This run uses the IHP SG13G2 PDK with a modified .lib file. The gates' delay, capacitance and power values were changed, so the results differ from those of the original IHP SG13G2. The other PDK files (.lef, .gds, wire RC) are unchanged.

[src/rtl/ifu_fetch.sv]
// Instruction fetch unit: fetches a word at pc, presents it to the control unit, then steps or redirects the pc.
// Optional macro IFU_HALT_EN: accepting opcode 6'b111111 parks the unit in HALT until reset.
module ifu_fetch #(
  parameter logic [31:0] RESET_PC = 32'h0000_0000
) (
  input  logic        clk,
  input  logic        rst,
  output logic        imem_req,
  output logic [31:0] imem_addr,
  input  logic        imem_ack,
  input  logic [31:0] imem_data,
  output logic [5:0]  opcode,
  output logic [4:0]  funct,
  output logic [15:0] imm,
  output logic        valid,
  input  logic        ready,
  input  logic        jump,
  input  logic        branch,
  input  logic        cond,
  input  logic        flag,
  output logic [31:0] pc
);

`ifdef IFU_HALT_EN
  typedef enum logic [1:0] {S_FETCH = 2'd0, S_ISSUE = 2'd1, S_HALT = 2'd2} state_e;
`else
  typedef enum logic {S_FETCH = 1'b0, S_ISSUE = 1'b1} state_e;
`endif

  state_e      state_q, state_d;
  logic [31:0] pc_q, pc_d;
  logic [31:0] instr_q, instr_d;

  logic [31:0] pc4;
  logic        redirect;
  logic [31:0] target;

  function automatic logic [31:0] jump_target(input logic [31:0] pc_plus4,
                                              input logic [25:0] index);
    return {pc_plus4[31:28], index, 2'b00};
  endfunction

  function automatic logic [31:0] branch_target(input logic [31:0] pc_plus4,
                                                input logic [15:0] offset);
    logic signed [31:0] byte_off;
    byte_off = {{14{offset[15]}}, offset, 2'b00};
    return pc_plus4 + byte_off;
  endfunction

  assign pc4      = pc_q + 32'd4;
  assign redirect = (jump | branch) & (~cond | flag);
  // Jump wins when both redirect kinds are decoded together.
  assign target   = jump ? jump_target(pc4, instr_q[25:0])
                         : branch_target(pc4, instr_q[15:0]);

  always_ff @(posedge clk) begin
    if (rst) begin
      state_q <= S_FETCH;
      pc_q    <= RESET_PC;
      instr_q <= '0;
    end else begin
      state_q <= state_d;
      pc_q    <= pc_d;
      instr_q <= instr_d;
    end
  end

  always_comb begin
    state_d  = state_q;
    pc_d     = pc_q;
    instr_d  = instr_q;
    imem_req = 1'b0;
    valid    = 1'b0;
    case (state_q)
      S_FETCH: begin
        imem_req = 1'b1;
        if (imem_ack) begin
          instr_d = imem_data;
          state_d = S_ISSUE;
        end
      end
      S_ISSUE: begin
        valid = 1'b1;
        if (ready) begin
          pc_d    = redirect ? target : pc4;
          state_d = S_FETCH;
`ifdef IFU_HALT_EN
          if (instr_q[31:26] == 6'b111111) state_d = S_HALT;
`endif
        end
      end
`ifdef IFU_HALT_EN
      S_HALT: begin
        state_d = S_HALT;
      end
`endif
      default: state_d = S_FETCH;
    endcase
  end

  // Fields read as zero (a NOP) whenever nothing is being issued.
  assign opcode    = valid ? instr_q[31:26] : 6'd0;
  assign funct     = valid ? instr_q[4:0]   : 5'd0;
  assign imm       = valid ? instr_q[15:0]  : 16'd0;
  assign imem_addr = pc_q;
  assign pc        = pc_q;

endmodule

[config.mk]
export PLATFORM = ihp-sg13g2
export DESIGN_NAME = ifu_fetch
export DESIGN_NICKNAME = d
export VERILOG_FILES = /design/src/rtl/ifu_fetch.sv
export SDC_FILE = /design/constraint.sdc
export NUM_CORES = 1
export LEC_CHECK = 0
export BUFFER_PORTS_ARGS = -buffer_cell sg13g2_buf_2
export CORE_MARGIN = 35
export CORE_UTILIZATION = 30
export CTS_BUF_LIST = sg13g2_buf_16
export DETAILED_ROUTE_END_ITERATION = 8
export LIB_FILES = /design/modified/sg13g2_stdcell_typ_1p20V_25C.lib
export PLACE_DENSITY = 0.49
export REMOVE_ABC_BUFFERS = 1
export SLEW_MARGIN = 20
export SYNTH_ARGS = -nofsm -noshare
export SYNTH_HDL_FRONTEND = slang
export SYNTH_SLANG_ARGS = --single-unit
[constraint.sdc]
create_clock -name clk -period 3 [get_ports clk]
set_clock_uncertainty 0.05 [all_clocks]
set_input_delay 0.6 -clock clk [delete_from_list [all_inputs] [get_ports clk]]
set_output_delay 0.6 -clock clk [all_outputs]
set_load 0.05 [all_outputs]
[ihp-sg13g2_excerpts/config.mk]
# Excerpt of ihp-sg13g2/config.mk
# A value set with ?= is a default, which the design's own settings replace.
export DONT_USE_CELLS += \
sg13g2_lgcp_1 \
sg13g2_sighold \
sg13g2_slgcp_1 \
sg13g2_dfrbp_2
export IO_PLACER_V ?= Metal2
export IO_PLACER_H ?= Metal3
export CORE_MARGIN ?= 17.5
export PLACE_DENSITY ?= 0.65
export MIN_ROUTING_LAYER    ?= Metal2
export MAX_ROUTING_LAYER    ?= Metal5
[ihp-sg13g2_excerpts/tech.lef]
# Excerpt of ihp-sg13g2/lef/sg13g2_tech.lef
LAYER Metal1
  TYPE ROUTING ;
  DIRECTION HORIZONTAL ;
  PITCH 0.42 ;
  WIDTH 0.16 ;
END Metal1
LAYER Metal2
  TYPE ROUTING ;
  DIRECTION VERTICAL ;
  PITCH 0.48 ;
  WIDTH 0.20 ;
END Metal2
LAYER Metal3
  TYPE ROUTING ;
  DIRECTION HORIZONTAL ;
  PITCH 0.42 ;
  WIDTH 0.20 ;
END Metal3
LAYER Metal4
  TYPE ROUTING ;
  DIRECTION VERTICAL ;
  PITCH 0.48 ;
  WIDTH 0.20 ;
END Metal4
LAYER Metal5
  TYPE ROUTING ;
  DIRECTION HORIZONTAL ;
  PITCH 0.42 ;
  WIDTH 0.20 ;
END Metal5
# Excerpt of ihp-sg13g2/lef/sg13g2_stdcell.lef
SITE CoreSite
  CLASS CORE ;
  SIZE 0.48 BY 3.78 ;
END CoreSite
[ihp-sg13g2_excerpts/setRC.tcl]
# Excerpt of ihp-sg13g2/setRC.tcl
# kohm/um and pF/um, for estimates until the routed wires are extracted.
set_layer_rc -layer Metal2 -resistance 2.53519E-03 -capacitance 1.69121E-04
set_layer_rc -layer Metal3 -resistance 1.54329E-03 -capacitance 1.82832E-04
set_layer_rc -layer Metal4 -resistance 6.31424E-04 -capacitance 1.66454E-04
set_layer_rc -layer Metal5 -resistance 6.84051E-04 -capacitance 8.57431E-05
set_wire_rc -signal -resistance 2.07259E-03 -capacitance 1.73072E-04
set_wire_rc -clock -resistance 2.48603E-03 -capacitance 1.44812E-04
[ihp-sg13g2_excerpts/modified/cells.lib]
/* modified .lib: these are not the original PDK's values */
/* Excerpt of the modified library that the flow read. It holds, for a selection of cell families,
   the type with the most instances after synthesis. Some cells of the worst setup path after layout
   are included. Delay tables are given for some arcs of that path, cut to the rows and columns near
   its slews and loads. Of an arc's conditions, only those that set its delay on the path are kept.
   The other tables are samples, cut to their first index points. Everything else is left out. */
/* /design/modified/sg13g2_stdcell_typ_1p20V_25C.lib (modified) */
library (sg13g2_stdcell_typ_1p20V_25C) {
  delay_model : table_lookup;
  capacitive_load_unit (1,pf);
  leakage_power_unit : "1pW";
  time_unit : "1ns";
  voltage_unit : "1V";
  input_threshold_pct_fall : 50;
  input_threshold_pct_rise : 50;
  nom_voltage : 1.2;
  output_threshold_pct_fall : 50;
  output_threshold_pct_rise : 50;
  slew_lower_threshold_pct_fall : 20;
  slew_lower_threshold_pct_rise : 20;
  slew_upper_threshold_pct_fall : 80;
  slew_upper_threshold_pct_rise : 80;
  power_lut_template (POWER_7x7ds1) {
    variable_1 : input_transition_time;
    variable_2 : total_output_net_capacitance;
  }
  lu_table_template (TIMING_DELAY_7x7ds1) {
    variable_1 : input_net_transition;
    variable_2 : total_output_net_capacitance;
  }
  power_lut_template (passive_POWER_7x1ds1) {
    variable_1 : input_transition_time;
  }
  cell (sg13g2_a21oi_1) {
    area : 9.072;
    cell_leakage_power : 96.1607;
    pin (Y) {
      direction : "output";
      function : "!((A1*A2)+B1)";
      internal_power () {
        related_pin : "B1";
        rise_power (POWER_7x7ds1) {
          index_1 ("0.0186, 0.0966");
          index_2 ("0.001, 0.0234");
          values ( \
            "0.00264574, 0.00317362", \
            "0.00257561, 0.00288001" \
          );
        }
      }
    }
    pin (A1) {
      direction : "input";
      capacitance : 0.00310434;
      rise_capacitance : 0.0030755;
      fall_capacitance : 0.00313318;
    }
    pin (A2) {
      direction : "input";
      capacitance : 0.00314097;
      rise_capacitance : 0.00318869;
      fall_capacitance : 0.00309325;
    }
    pin (B1) {
      direction : "input";
      capacitance : 0.00296464;
      rise_capacitance : 0.00303726;
      fall_capacitance : 0.00289202;
    }
  }
  cell (sg13g2_a221oi_1) {
    area : 14.5152;
    pin (Y) {
      direction : "output";
      function : "!((A1*A2)+(B1*B2)+C1)";
      timing () {
        related_pin : "C1";
        timing_sense : negative_unate;
        timing_type : combinational;
        when : "(!A1 * !A2 * B1 * !B2)";
        cell_fall (TIMING_DELAY_7x7ds1) {
          index_1 ("0.0966, 0.174");
          index_2 ("0.001, 0.0234");
          values ( \
            "0.0386896, 0.0948963", \
            "0.0491207, 0.121927" \
          );
        }
      }
    }
    pin (A1) {
      direction : "input";
      capacitance : 0.00305555;
      rise_capacitance : 0.00302949;
      fall_capacitance : 0.00308161;
    }
    pin (A2) {
      direction : "input";
      capacitance : 0.00309254;
      rise_capacitance : 0.00314228;
      fall_capacitance : 0.00304282;
    }
    pin (B1) {
      direction : "input";
      capacitance : 0.00301227;
      rise_capacitance : 0.0030037;
      fall_capacitance : 0.00302084;
    }
    pin (B2) {
      direction : "input";
      capacitance : 0.00311121;
      rise_capacitance : 0.00317781;
      fall_capacitance : 0.00304462;
    }
    pin (C1) {
      direction : "input";
      capacitance : 0.00294158;
      rise_capacitance : 0.00302137;
      fall_capacitance : 0.00286178;
    }
  }
  cell (sg13g2_and2_1) {
    area : 9.072;
    cell_leakage_power : 79.8138;
    pin (X) {
      direction : "output";
      function : "(A*B)";
    }
    pin (A) {
      direction : "input";
      capacitance : 0.00355958;
      rise_capacitance : 0.00356212;
      fall_capacitance : 0.00355704;
    }
    pin (B) {
      direction : "input";
      capacitance : 0.00355057;
      rise_capacitance : 0.0036253;
      fall_capacitance : 0.00347584;
    }
  }
  cell (sg13g2_and3_1) {
    area : 12.7008;
    pin (X) {
      direction : "output";
      function : "(A*B*C)";
      timing () {
        related_pin : "C";
        timing_sense : positive_unate;
        timing_type : combinational;
        cell_rise (TIMING_DELAY_7x7ds1) {
          index_1 ("0.0186, 0.0966, 0.174");
          index_2 ("0.039, 0.0648, 0.108");
          values ( \
            "0.135682, 0.179416, 0.252381", \
            "0.153732, 0.197514, 0.270401", \
            "0.16745, 0.211271, 0.284261" \
          );
        }
      }
    }
    pin (A) {
      direction : "input";
      capacitance : 0.00355001;
      rise_capacitance : 0.00354004;
      fall_capacitance : 0.00355996;
    }
    pin (B) {
      direction : "input";
      capacitance : 0.00352017;
      rise_capacitance : 0.00357914;
      fall_capacitance : 0.00346121;
    }
    pin (C) {
      direction : "input";
      capacitance : 0.00353147;
      rise_capacitance : 0.00360725;
      fall_capacitance : 0.00345569;
    }
  }
  cell (sg13g2_buf_1) {
    area : 7.2576;
    cell_leakage_power : 62.8807;
    pin (X) {
      direction : "output";
      function : "A";
      timing () {
        related_pin : "A";
        timing_sense : positive_unate;
        timing_type : combinational;
        cell_rise (TIMING_DELAY_7x7ds1) {
          index_1 ("0.0186, 0.0966");
          index_2 ("0.0234, 0.039, 0.0648");
          values ( \
            "0.0957114, 0.13188, 0.19158", \
            "0.123859, 0.160086, 0.219693" \
          );
        }
      }
    }
    pin (A) {
      direction : "input";
      capacitance : 0.00328192;
      rise_capacitance : 0.00332446;
      fall_capacitance : 0.00323937;
    }
  }
  cell (sg13g2_dfrbpq_1) {
    area : 48.9888;
    cell_leakage_power : 316.52;
    pin (Q) {
      direction : "output";
      function : "IQ";
      timing () {
        related_pin : "CLK";
        timing_sense : non_unate;
        timing_type : rising_edge;
        cell_rise (TIMING_DELAY_7x7ds1) {
          index_1 ("0.0186, 0.0966");
          index_2 ("0.001, 0.0234");
          values ( \
            "0.0812822, 0.115209", \
            "0.100819, 0.135045" \
          );
        }
      }
    }
    pin (CLK) {
      direction : "input";
      capacitance : 0.00268659;
      rise_capacitance : 0.00288027;
      fall_capacitance : 0.00246063;
      internal_power () {
        rise_power (passive_POWER_7x1ds1) {
          index_1 ("0.0186, 0.0966");
          values ( \
            "0.0131457, 0.012686" \
          );
        }
      }
    }
    pin (D) {
      direction : "input";
      capacitance : 0.00137703;
      rise_capacitance : 0.00136724;
      fall_capacitance : 0.00138683;
    }
    pin (RESET_B) {
      direction : "input";
      capacitance : 0.00493406;
      rise_capacitance : 0.00494369;
      fall_capacitance : 0.00492603;
    }
    ff (IQ,IQN) {
      clear : "RESET_B'";
      clocked_on : "CLK";
      next_state : "D";
    }
  }
  cell (sg13g2_inv_1) {
    area : 5.4432;
    cell_leakage_power : 59.223;
    pin (Y) {
      direction : "output";
      function : "!(A)";
      timing () {
        related_pin : "A";
        timing_sense : negative_unate;
        timing_type : combinational;
        cell_rise (TIMING_DELAY_7x7ds1) {
          index_1 ("0.0186, 0.0966");
          index_2 ("0.001, 0.0234");
          values ( \
            "0.0197421, 0.081501", \
            "0.0382401, 0.122284" \
          );
        }
      }
    }
    pin (A) {
      direction : "input";
      capacitance : 0.00412913;
      rise_capacitance : 0.00420365;
      fall_capacitance : 0.00405462;
    }
  }
  cell (sg13g2_mux2_1) {
    area : 18.144;
    cell_leakage_power : 221.705;
    pin (X) {
      direction : "output";
      function : "(!S*A0)+(S*A1)";
      timing () {
        related_pin : "A0";
        timing_sense : positive_unate;
        timing_type : combinational;
        cell_rise (TIMING_DELAY_7x7ds1) {
          index_1 ("0.0186, 0.0966, 0.174");
          index_2 ("0.001, 0.0234");
          values ( \
            "0.0528785, 0.100146", \
            "0.0766482, 0.124138", \
            "0.0928234, 0.140911" \
          );
        }
      }
    }
    pin (A0) {
      direction : "input";
      capacitance : 0.00344788;
      rise_capacitance : 0.00350053;
      fall_capacitance : 0.00339522;
    }
    pin (A1) {
      direction : "input";
      capacitance : 0.00357692;
      rise_capacitance : 0.00362936;
      fall_capacitance : 0.00352448;
    }
    pin (S) {
      direction : "input";
      capacitance : 0.00626238;
      rise_capacitance : 0.00631977;
      fall_capacitance : 0.006205;
    }
  }
  cell (sg13g2_nand2_1) {
    area : 7.2576;
    cell_leakage_power : 65.8089;
    pin (Y) {
      direction : "output";
      function : "!(A*B)";
      timing () {
        related_pin : "A";
        timing_sense : negative_unate;
        timing_type : combinational;
        cell_rise (TIMING_DELAY_7x7ds1) {
          index_1 ("0.0186, 0.0966, 0.174");
          index_2 ("0.001, 0.0234, 0.039");
          values ( \
            "0.016357, 0.0625394, 0.0936691", \
            "0.031468, 0.0932494, 0.12549", \
            "0.0390091, 0.117582, 0.153672" \
          );
        }
      }
      internal_power () {
        related_pin : "B";
        rise_power (POWER_7x7ds1) {
          index_1 ("0.0186, 0.0966, 0.174");
          index_2 ("0.001, 0.0234");
          values ( \
            "0.00201406, 0.00216639", \
            "0.00185655, 0.00202584", \
            "0.00197667, 0.00196217" \
          );
        }
      }
    }
    pin (A) {
      direction : "input";
      capacitance : 0.00383829;
      rise_capacitance : 0.00389376;
      fall_capacitance : 0.00378281;
    }
    pin (B) {
      direction : "input";
      capacitance : 0.0039609;
      rise_capacitance : 0.00411772;
      fall_capacitance : 0.00380407;
    }
  }
  cell (sg13g2_nor2_1) {
    area : 7.2576;
    cell_leakage_power : 87.0697;
    pin (Y) {
      direction : "output";
      function : "!(A+B)";
      timing () {
        related_pin : "A";
        timing_sense : negative_unate;
        timing_type : combinational;
        cell_fall (TIMING_DELAY_7x7ds1) {
          index_1 ("0.0966, 0.174");
          index_2 ("0.0234, 0.039");
          values ( \
            "0.108457, 0.141173", \
            "0.139608, 0.177805" \
          );
        }
      }
    }
    pin (A) {
      direction : "input";
      capacitance : 0.00386166;
      rise_capacitance : 0.00382547;
      fall_capacitance : 0.00389786;
    }
    pin (B) {
      direction : "input";
      capacitance : 0.00370721;
      rise_capacitance : 0.00380082;
      fall_capacitance : 0.00361358;
    }
  }
  cell (sg13g2_o21ai_1) {
    area : 9.072;
    cell_leakage_power : 82.316;
    pin (Y) {
      direction : "output";
      function : "!((A1+A2)*B1)";
      timing () {
        related_pin : "A2";
        timing_sense : negative_unate;
        timing_type : combinational;
        cell_fall (TIMING_DELAY_7x7ds1) {
          index_1 ("0.0966, 0.174");
          index_2 ("0.001, 0.0234");
          values ( \
            "0.0469242, 0.126556", \
            "0.0564535, 0.148239" \
          );
        }
      }
    }
    pin (A1) {
      direction : "input";
      capacitance : 0.00357384;
      rise_capacitance : 0.00367203;
      fall_capacitance : 0.00347566;
    }
    pin (A2) {
      direction : "input";
      capacitance : 0.00354104;
      rise_capacitance : 0.00373919;
      fall_capacitance : 0.00334288;
    }
    pin (B1) {
      direction : "input";
      capacitance : 0.00340221;
      rise_capacitance : 0.0034976;
      fall_capacitance : 0.00330682;
    }
  }
  cell (sg13g2_or3_1) {
    area : 12.7008;
    cell_leakage_power : 126.8;
    pin (X) {
      direction : "output";
      function : "(A+B+C)";
      timing () {
        related_pin : "C";
        timing_sense : positive_unate;
        timing_type : combinational;
        cell_rise (TIMING_DELAY_7x7ds1) {
          index_1 ("0.174, 0.3294");
          index_2 ("0.001, 0.0234");
          values ( \
            "0.0761772, 0.121193", \
            "0.0973375, 0.144665" \
          );
        }
      }
    }
    pin (A) {
      direction : "input";
      capacitance : 0.00378758;
      rise_capacitance : 0.00380302;
      fall_capacitance : 0.00377214;
    }
    pin (B) {
      direction : "input";
      capacitance : 0.00369034;
      rise_capacitance : 0.00374399;
      fall_capacitance : 0.00363668;
    }
    pin (C) {
      direction : "input";
      capacitance : 0.0035085;
      rise_capacitance : 0.00364911;
      fall_capacitance : 0.0033679;
    }
  }
  cell (sg13g2_tiehi) {
    area : 7.2576;
    cell_leakage_power : 54.5821;
    pin (L_HI) {
      direction : "output";
      function : "1";
    }
  }
  cell (sg13g2_xnor2_1) {
    area : 14.5152;
    cell_leakage_power : 118.808;
    pin (Y) {
      direction : "output";
      function : "!(A^B)";
      timing () {
        related_pin : "A";
        timing_sense : non_unate;
        timing_type : combinational;
        cell_rise (TIMING_DELAY_7x7ds1) {
          index_1 ("0.0186, 0.0966, 0.174");
          index_2 ("0.001, 0.0234, 0.039");
          values ( \
            "0.0271981, 0.0932075, 0.138174", \
            "0.0409689, 0.109291, 0.15444", \
            "0.0495236, 0.123184, 0.168721" \
          );
        }
      }
    }
    pin (A) {
      direction : "input";
      capacitance : 0.00764563;
      rise_capacitance : 0.00769077;
      fall_capacitance : 0.0076005;
    }
    pin (B) {
      direction : "input";
      capacitance : 0.0069201;
      rise_capacitance : 0.00694907;
      fall_capacitance : 0.00689113;
    }
  }
}
The following results are with the modified .lib, not the original.
# After elaboration in Yosys (flattened, before gate mapping)
# Cells that the tools add are included.
[word_totals]
reg_bits = 65
input_bits = 40
output_inout_bits = 93
elab_cells = 22
[op_classes]
n_addsub = 2
n_mux = 10
n_bitwise = 5
n_reduce_logical = 2
[op_table]
columns = ["operator", "count"]
rows = [
  ["$mux 32", 2],
  ["$add 32x3->32 const B", 1],
  ["$add 32x32->32", 1],
  ["$mux 16", 1],
  ["$mux 6", 1],
  ["$mux 5", 1],
  ["$mux 1", 4],
  ["$reduce_and 2->1", 2],
  ["$not 1->1", 2],
  ["$or 1x1->1", 2],
  ["$pmux 1 s2", 1],
  ["$and 1x1->1", 1],
]

# Logic depth before layout (Yosys ltp)
[logic_depth]
depth_word = 4
ltp_mapped = 17
mapped_depth_nobuf = 12

# Least setup slack after synthesis
# No wires, ideal clock.
[synth_timing]
path_kind = "register to register"
startpoint = "reg pc_q[9] (netlist: imem_addr[9])"
endpoint = "reg pc_q[28] (netlist: imem_addr[28])"
setup_time_ps = 61
arrival_ps = 1800
required_time_ps = 2889
setup_slack_ps = 1088
path_stages_with_launch = 14
n_path_buf = 2
synth_period_minus_slack_ps = 1912
path_cell_list = "dfrbpq_1 buf_8 nand4_1 nor3_2 buf_8 nand4_1 nor3_2 nand2_1 xnor2_1 nand4_1 nor4_2 a21oi_1 mux2_1 mux2_1"
[synth_via]
elab_chain_cells = 4
[synth_lines]
columns = ["item", "line", "text"]
rows = [
  ["start, declared", "31", "logic [31:0] pc_q, pc_d;"],
  ["start signal, assigned", "63", "pc_q <= pc_d;"],
  ["$add 32x3->32 *", "50", "assign pc4 = pc_q + 32'd4;"],
  ["$add 32x32->32", "47", "return pc_plus4 + byte_off;"],
  ["$mux 32", "53", "assign target = jump ? jump_target(pc4, instr_q[25:0])"],
  ["$mux 32 *", "85", "pc_d = redirect ? target : pc4;"],
]
# Mark *: on every way between the ends. The rest lies on a longest branch, timed or not.
# A chain may end at the register's enable or synchronous reset.

# Worst setup path in the final report
[layout_timing]
startpoint = "reg pc_q[4] (netlist: imem_addr[4])"
endpoint = "reg pc_q[29] (netlist: imem_addr[29])"
# The elaborated chain is that of the path after synthesis.

# The excerpt's cells in the synthesized netlist
[synth_cells_by_type]
columns = ["cell_type", "count", "total_area_um2"]
rows = [
  ["nand2_1", 117, 849.1],
  ["buf_1", 94, 682.2],
  ["a21oi_1", 88, 798.3],
  ["dfrbpq_1", 63, 3086.3],
  ["nor2_1", 62, 450.0],
  ["o21ai_1", 57, 517.1],
  ["xnor2_1", 52, 754.8],
  ["a221oi_1", 42, 609.6],
  ["inv_1", 35, 190.5],
  ["and2_1", 27, 244.9],
  ["and3_1", 10, 127.0],
  ["mux2_1", 9, 163.3],
  ["or3_1", 7, 88.9],
  ["tiehi", 1, 7.3],
  ["types not in the excerpt (21)", 166, 1895.7],
  ["total", 830, 10465.2],
]

# Slew, load and delay along the final worst setup path
# Extracted parasitics: loads include the wires, and delays are computed at the effective capacitance, not at the whole load.
[layout_path_start]
path_kind = "register to register"
launch_clk_at_ns = 0.2078
[layout_path_arcs]
columns = ["cell_type", "arc", "edges", "wire_delay_in_ns", "input_slew_ns", "fanout", "load_pF", "cell_delay_ns", "out_arrival_ns"]
rows = [
  ["dfrbpq_1", "CLK->Q", "rise->rise", 0.0000, 0.0214, 2, 0.0118, 0.0983, 0.3061],
  ["buf_1", "A->X", "rise->rise", 0.0000, 0.0297, 8, 0.0454, 0.1503, 0.4564],
  ["and3_1", "C->X", "rise->rise", 0.0004, 0.1575, 7, 0.0493, 0.1816, 0.6385],
  ["a221oi_1", "C1->Y", "rise->fall", 0.0002, 0.1270, 3, 0.0167, 0.0866, 0.7253],
  ["a221oi_1", "B2->Y", "fall->rise", 0.0002, 0.1059, 6, 0.0290, 0.2999, 1.0254],
  ["or3_1", "C->X", "rise->rise", 0.0004, 0.3176, 2, 0.0150, 0.1251, 1.1509],
  ["a221oi_1", "A1->Y", "rise->fall", 0.0001, 0.0494, 2, 0.0118, 0.0886, 1.2396],
  ["a22oi_1", "A2->Y", "fall->rise", 0.0001, 0.0866, 3, 0.0230, 0.1683, 1.4081],
  ["nor2_1", "A->Y", "rise->fall", 0.0004, 0.1711, 5, 0.0286, 0.1510, 1.5594],
  ["a221oi_1", "A1->Y", "fall->rise", 0.0003, 0.1084, 6, 0.0422, 0.3905, 1.9502],
  ["nor3_1", "B->Y", "rise->fall", 0.0011, 0.4412, 1, 0.0046, 0.1092, 2.0606],
  ["a221oi_1", "B1->Y", "fall->rise", 0.0000, 0.0818, 2, 0.0119, 0.1664, 2.2270],
  ["o21ai_1", "A2->Y", "rise->fall", 0.0002, 0.1608, 1, 0.0044, 0.0686, 2.2958],
  ["a21oi_1", "A1->Y", "fall->rise", 0.0000, 0.0441, 1, 0.0019, 0.0466, 2.3425],
]
[layout_capture]
arrival_ns = 2.3425
required_time_ns = 3.0901
setup_slack_ns = 0.7476

The following results are with the modified .lib, not the original.
==> reports/metrics.csv <==
stage,metric,value,unit
floorplan,die_w,257,µm
sta,hold_viol_final,0,
routing,drc_errors,0,
routing,vias_per_cell,6.14,
cells_and_area,nNetsFinal,1041,
routing,first_pass_iters,4,
routing,route.antenna.remaining_nets,0,
cts,cts-resized-gates,0,
outcome,violations,max-fanout violations,
routing,metal2Wirelength,16400,µm
floorplan,die_area,65900,µm²
synth,syn_area,10500,µm²
global_route,use_metal2,0.156,
worst_setup_path,crit_path_end_kind,flop,
worst_setup_path,cpMaxStageDelayCell,a221oi_1,
floorplan,initial_core_util,0.309,
worst_setup_path,ff2ff_path_depth,13,
placed_design,place.gp.congestion,0.512,
floorplan,pin_count,133,
worst_setup_path,worstPathArrival,2.34,ns
cells_and_area,fillers,2325,
cts,cts_max_level,4,
worst_setup_path,crit_fanout,8,
synth,synthCells,830,
cts,cts_setup_buffers,0,
floorplan,fp.dieH,257,µm
global_route,grt_util_all_layers,0.0629,
cts,clk_pin_slew_worst_paths,0.02,ns
power_and_ir_drop,power_density,253,nW/µm²
routing,num_vias,6140,
cts,cts_root_buffer,buf_16,
synth,ys_types,35,
hold_path,worstHoldStart,instr_q[24]$_SDFFE_PP0P_,
cts,cts_tree,done,
sta,setup_slack,0.748,ns
power_and_ir_drop,power.static_leakage,1250,nW
power_and_ir_drop,power,3.16,mW
sta,rsz0062_at_grt,no,
synth,syn-mean-instance-area,12.6,µm²
sta,tightest_slew,0.472,ns
placed_design,pre_cts_slack,0.743,ns
synth,yosys_warnings,1,
routing,wl_per_cell,31.4,µm
worst_setup_path,crit_path_start_kind,flop,
cts,cts_buffers,17,
routing,drt_iter0_markers,319,
sta,period_minus_slack,2.25,ns
hold_path,hold_class,flop to flop,
global_route,grt_use_metal4,0.000586,
global_route,grt_pass1_wl,46300,µm
sta,fin_crit_sh,0.751,
worst_setup_path,crit_type,flop to flop,
floorplan,core,33900,µm²
cts,clock_sinks,63,
global_route,grt_use_metal3,0.101,
sta,fin_setup_tns,0,ns
floorplan,n_tap_cell,0,
cells_and_area,n_antenna_cell,0,
sta,drv_fanout,1,
cells_and_area,fin_util,0.369,
placed_design,numPortBuffers,128,
cells_and_area,area_growth,19.3,%
synth,synth_seq_cells,63,
hold_path,whs_endpoint,instr_q[24]$_SDFFE_PP0P_,
global_route,antenna_found_initial,0,
routing,metal3_wirelength,14000,µm
power_and_ir_drop,vdd_drop_max,0.00669,V
floorplan,rows,48,
cts,ctsHoldBuffers,0,
global_route,grt.busiest_layer,Metal2,
sta,setup_viol,0,
hold_path,worstHoldPathCells,2,
global_route,grt_pass1_vias,6320,
routing,metal4_length,1000,µm
cells_and_area,drive_gt1_frac,0.156,
sta,slew_violations,0,
worst_setup_path,slowest_delay,0.39,ns
routing,drt_wl_total,31400,µm
sta,max_clock_freq,0.444,GHz
global_route,grt_max_degree,17,
worst_setup_path,r2r-start,imem_addr[4]$_SDFFE_PP0P_,
sta,whs,0.118,ns
cts,clk_path_buf_depth,2,
sta,max_slew_margin,0.812,
worst_setup_path,crit_top_cell,a221oi_1,
worst_setup_path,r2r_slack,0.75,ns
placed_design,hpwl,25800,µm
worst_setup_path,crit_chain,"buf_1, and3_1, a221oi_1, a221oi_1, or3_1, a221oi_1, a22oi_1, nor2_1, a221oi_1, nor3_1, a221oi_1, o21ai_1, a21oi_1",
cts,clock_latency,0.21,ns
outcome,run_status,"complete, but fails checks",
synth,yosysSeqAreaShare,0.295,
worst_setup_path,worst_ep_required_time,3.09,ns
job,cap_violations,0,
worst_setup_path,crit-reg2reg-capture,imem_addr[29]$_SDFFE_PP0P_,
global_route,gr-total-overflow,0,
## Yosys cell counts
master    count  share of area
nor4_2        2         0.0042
buf_2         9         0.0078
a221oi_1     42          0.058
dfrbpq_1     63           0.29
nand2_1     117          0.081
nand4_1      13          0.014
or4_1         6         0.0083
nor2_1       62          0.043
nor3_1       21          0.018
and2_1       27          0.023
buf_1        94          0.065
inv_1        35          0.018
nand3_1      26          0.023
a21o_1       18          0.022
tiehi         1        0.00069
nand3b_1      2         0.0024
or3_1         7         0.0085
or2_1         6         0.0052
xor2_1       11          0.015
and4_1        8          0.011
a21oi_1      88          0.076
nor2b_1       7         0.0061
nand2b_1      7         0.0061
buf_4         4         0.0055
buf_8         3         0.0068
nand2_2       1         0.0010
nor3_2        4         0.0062
a22oi_1       8         0.0083
nor4_1        7         0.0073
a21oi_2       2         0.0028
o21ai_1      57          0.049
mux2_1        9          0.016
tielo         1        0.00069
and3_1       10          0.012
xnor2_1      52          0.072
## cells by family after synthesis
group,synth area share
and+or+nand+nor,0.280
AOI/OAI and AO/OA,0.217
buffers and inverters,0.104
xor gates and xnor gates,0.0874
DFF,0.295
muxes,0.0156
other,0.00139
## through the flow
step / cells / instance area [µm²]
after global routing: 1000 / 12500
final: 1000 / 12500
after global placement: 982 / 11700
after floorplan: 785 / 10000
after detailed placement: 982 / 11700
after CTS: 1000 / 12500
## worst max-delay path: cells and delay by family, from the launching register on
family | cells | cell delay [ns]
AO/OA/AOI/OAI | 8 | 1.33
buffers and inverters | 1 | 0.15
flip-flops | 1 | 0.10
AND/OR/NAND/NOR | 4 | 0.57
## flip-flops by register name, indices dropped and copies added (netlist names)
register   flops
imem_addr     30
state_q        1
instr_q       32
## layout make-up
cell class | instances | area, µm² | area share
clock inverters | 1 | 5.44 | 0.000436
tie cells | 67 | 486 | 0.0389
clock buffers | 17 | 771 | 0.0618
inverters | 35 | 191 | 0.0153
multi-input cells | 620 | 6280 | 0.503
repair buffers | 197 | 1670 | 0.133
flip-flops and latches | 63 | 3090 | 0.247
## placed cells by master (no fill, tap or decap), drive strengths merged, types with 18 or more instances in the layout
cell,instances
buf,214
dfrbpq,63
nand3,26
and2,27
nor2,62
nor3,25
xnor2,52
nand2,118
inv,36
a221oi,42
a21o,18
o21ai,57
tiehi,63
a21oi,90
## where the power goes
group | switching, mW | internal [mW]
logic | 0.307 | 0.136
registers | 0.0407 | 1.42
clock network | 0.394 | 0.858
total | 0.742 | 2.42
## layer usage
layer | vias up | part of all wire
Metal1 | 3162 | -
Metal2 | 2843 | 0.52
Metal3 | 135 | 0.45
Metal4 | 0 | 0.032
Metal5 | - | 0
## how the worst max path moves through the flow
stage / startpoint / to / slack [ns] / depth (start not counted)
after floorplan: cond / imem_addr[28]$_SDFFE_PP0P_ / 0.79 / 7
after global placement: imem_addr[4]$_SDFFE_PP0P_ / imem_addr[29]$_SDFFE_PP0P_ / 0.79 / 13
after detailed placement: imem_addr[4]$_SDFFE_PP0P_ / imem_addr[29]$_SDFFE_PP0P_ / 0.74 / 13
after CTS: imem_addr[4]$_SDFFE_PP0P_ / imem_addr[29]$_SDFFE_PP0P_ / 0.73 / 13
after global routing: imem_addr[4]$_SDFFE_PP0P_ / imem_addr[30]$_SDFFE_PP0P_ / 0.54 / 15
final: imem_addr[4]$_SDFFE_PP0P_ / imem_addr[29]$_SDFFE_PP0P_ / 0.75 / 13
Note: power is estimated with default switching activity, not from simulation.
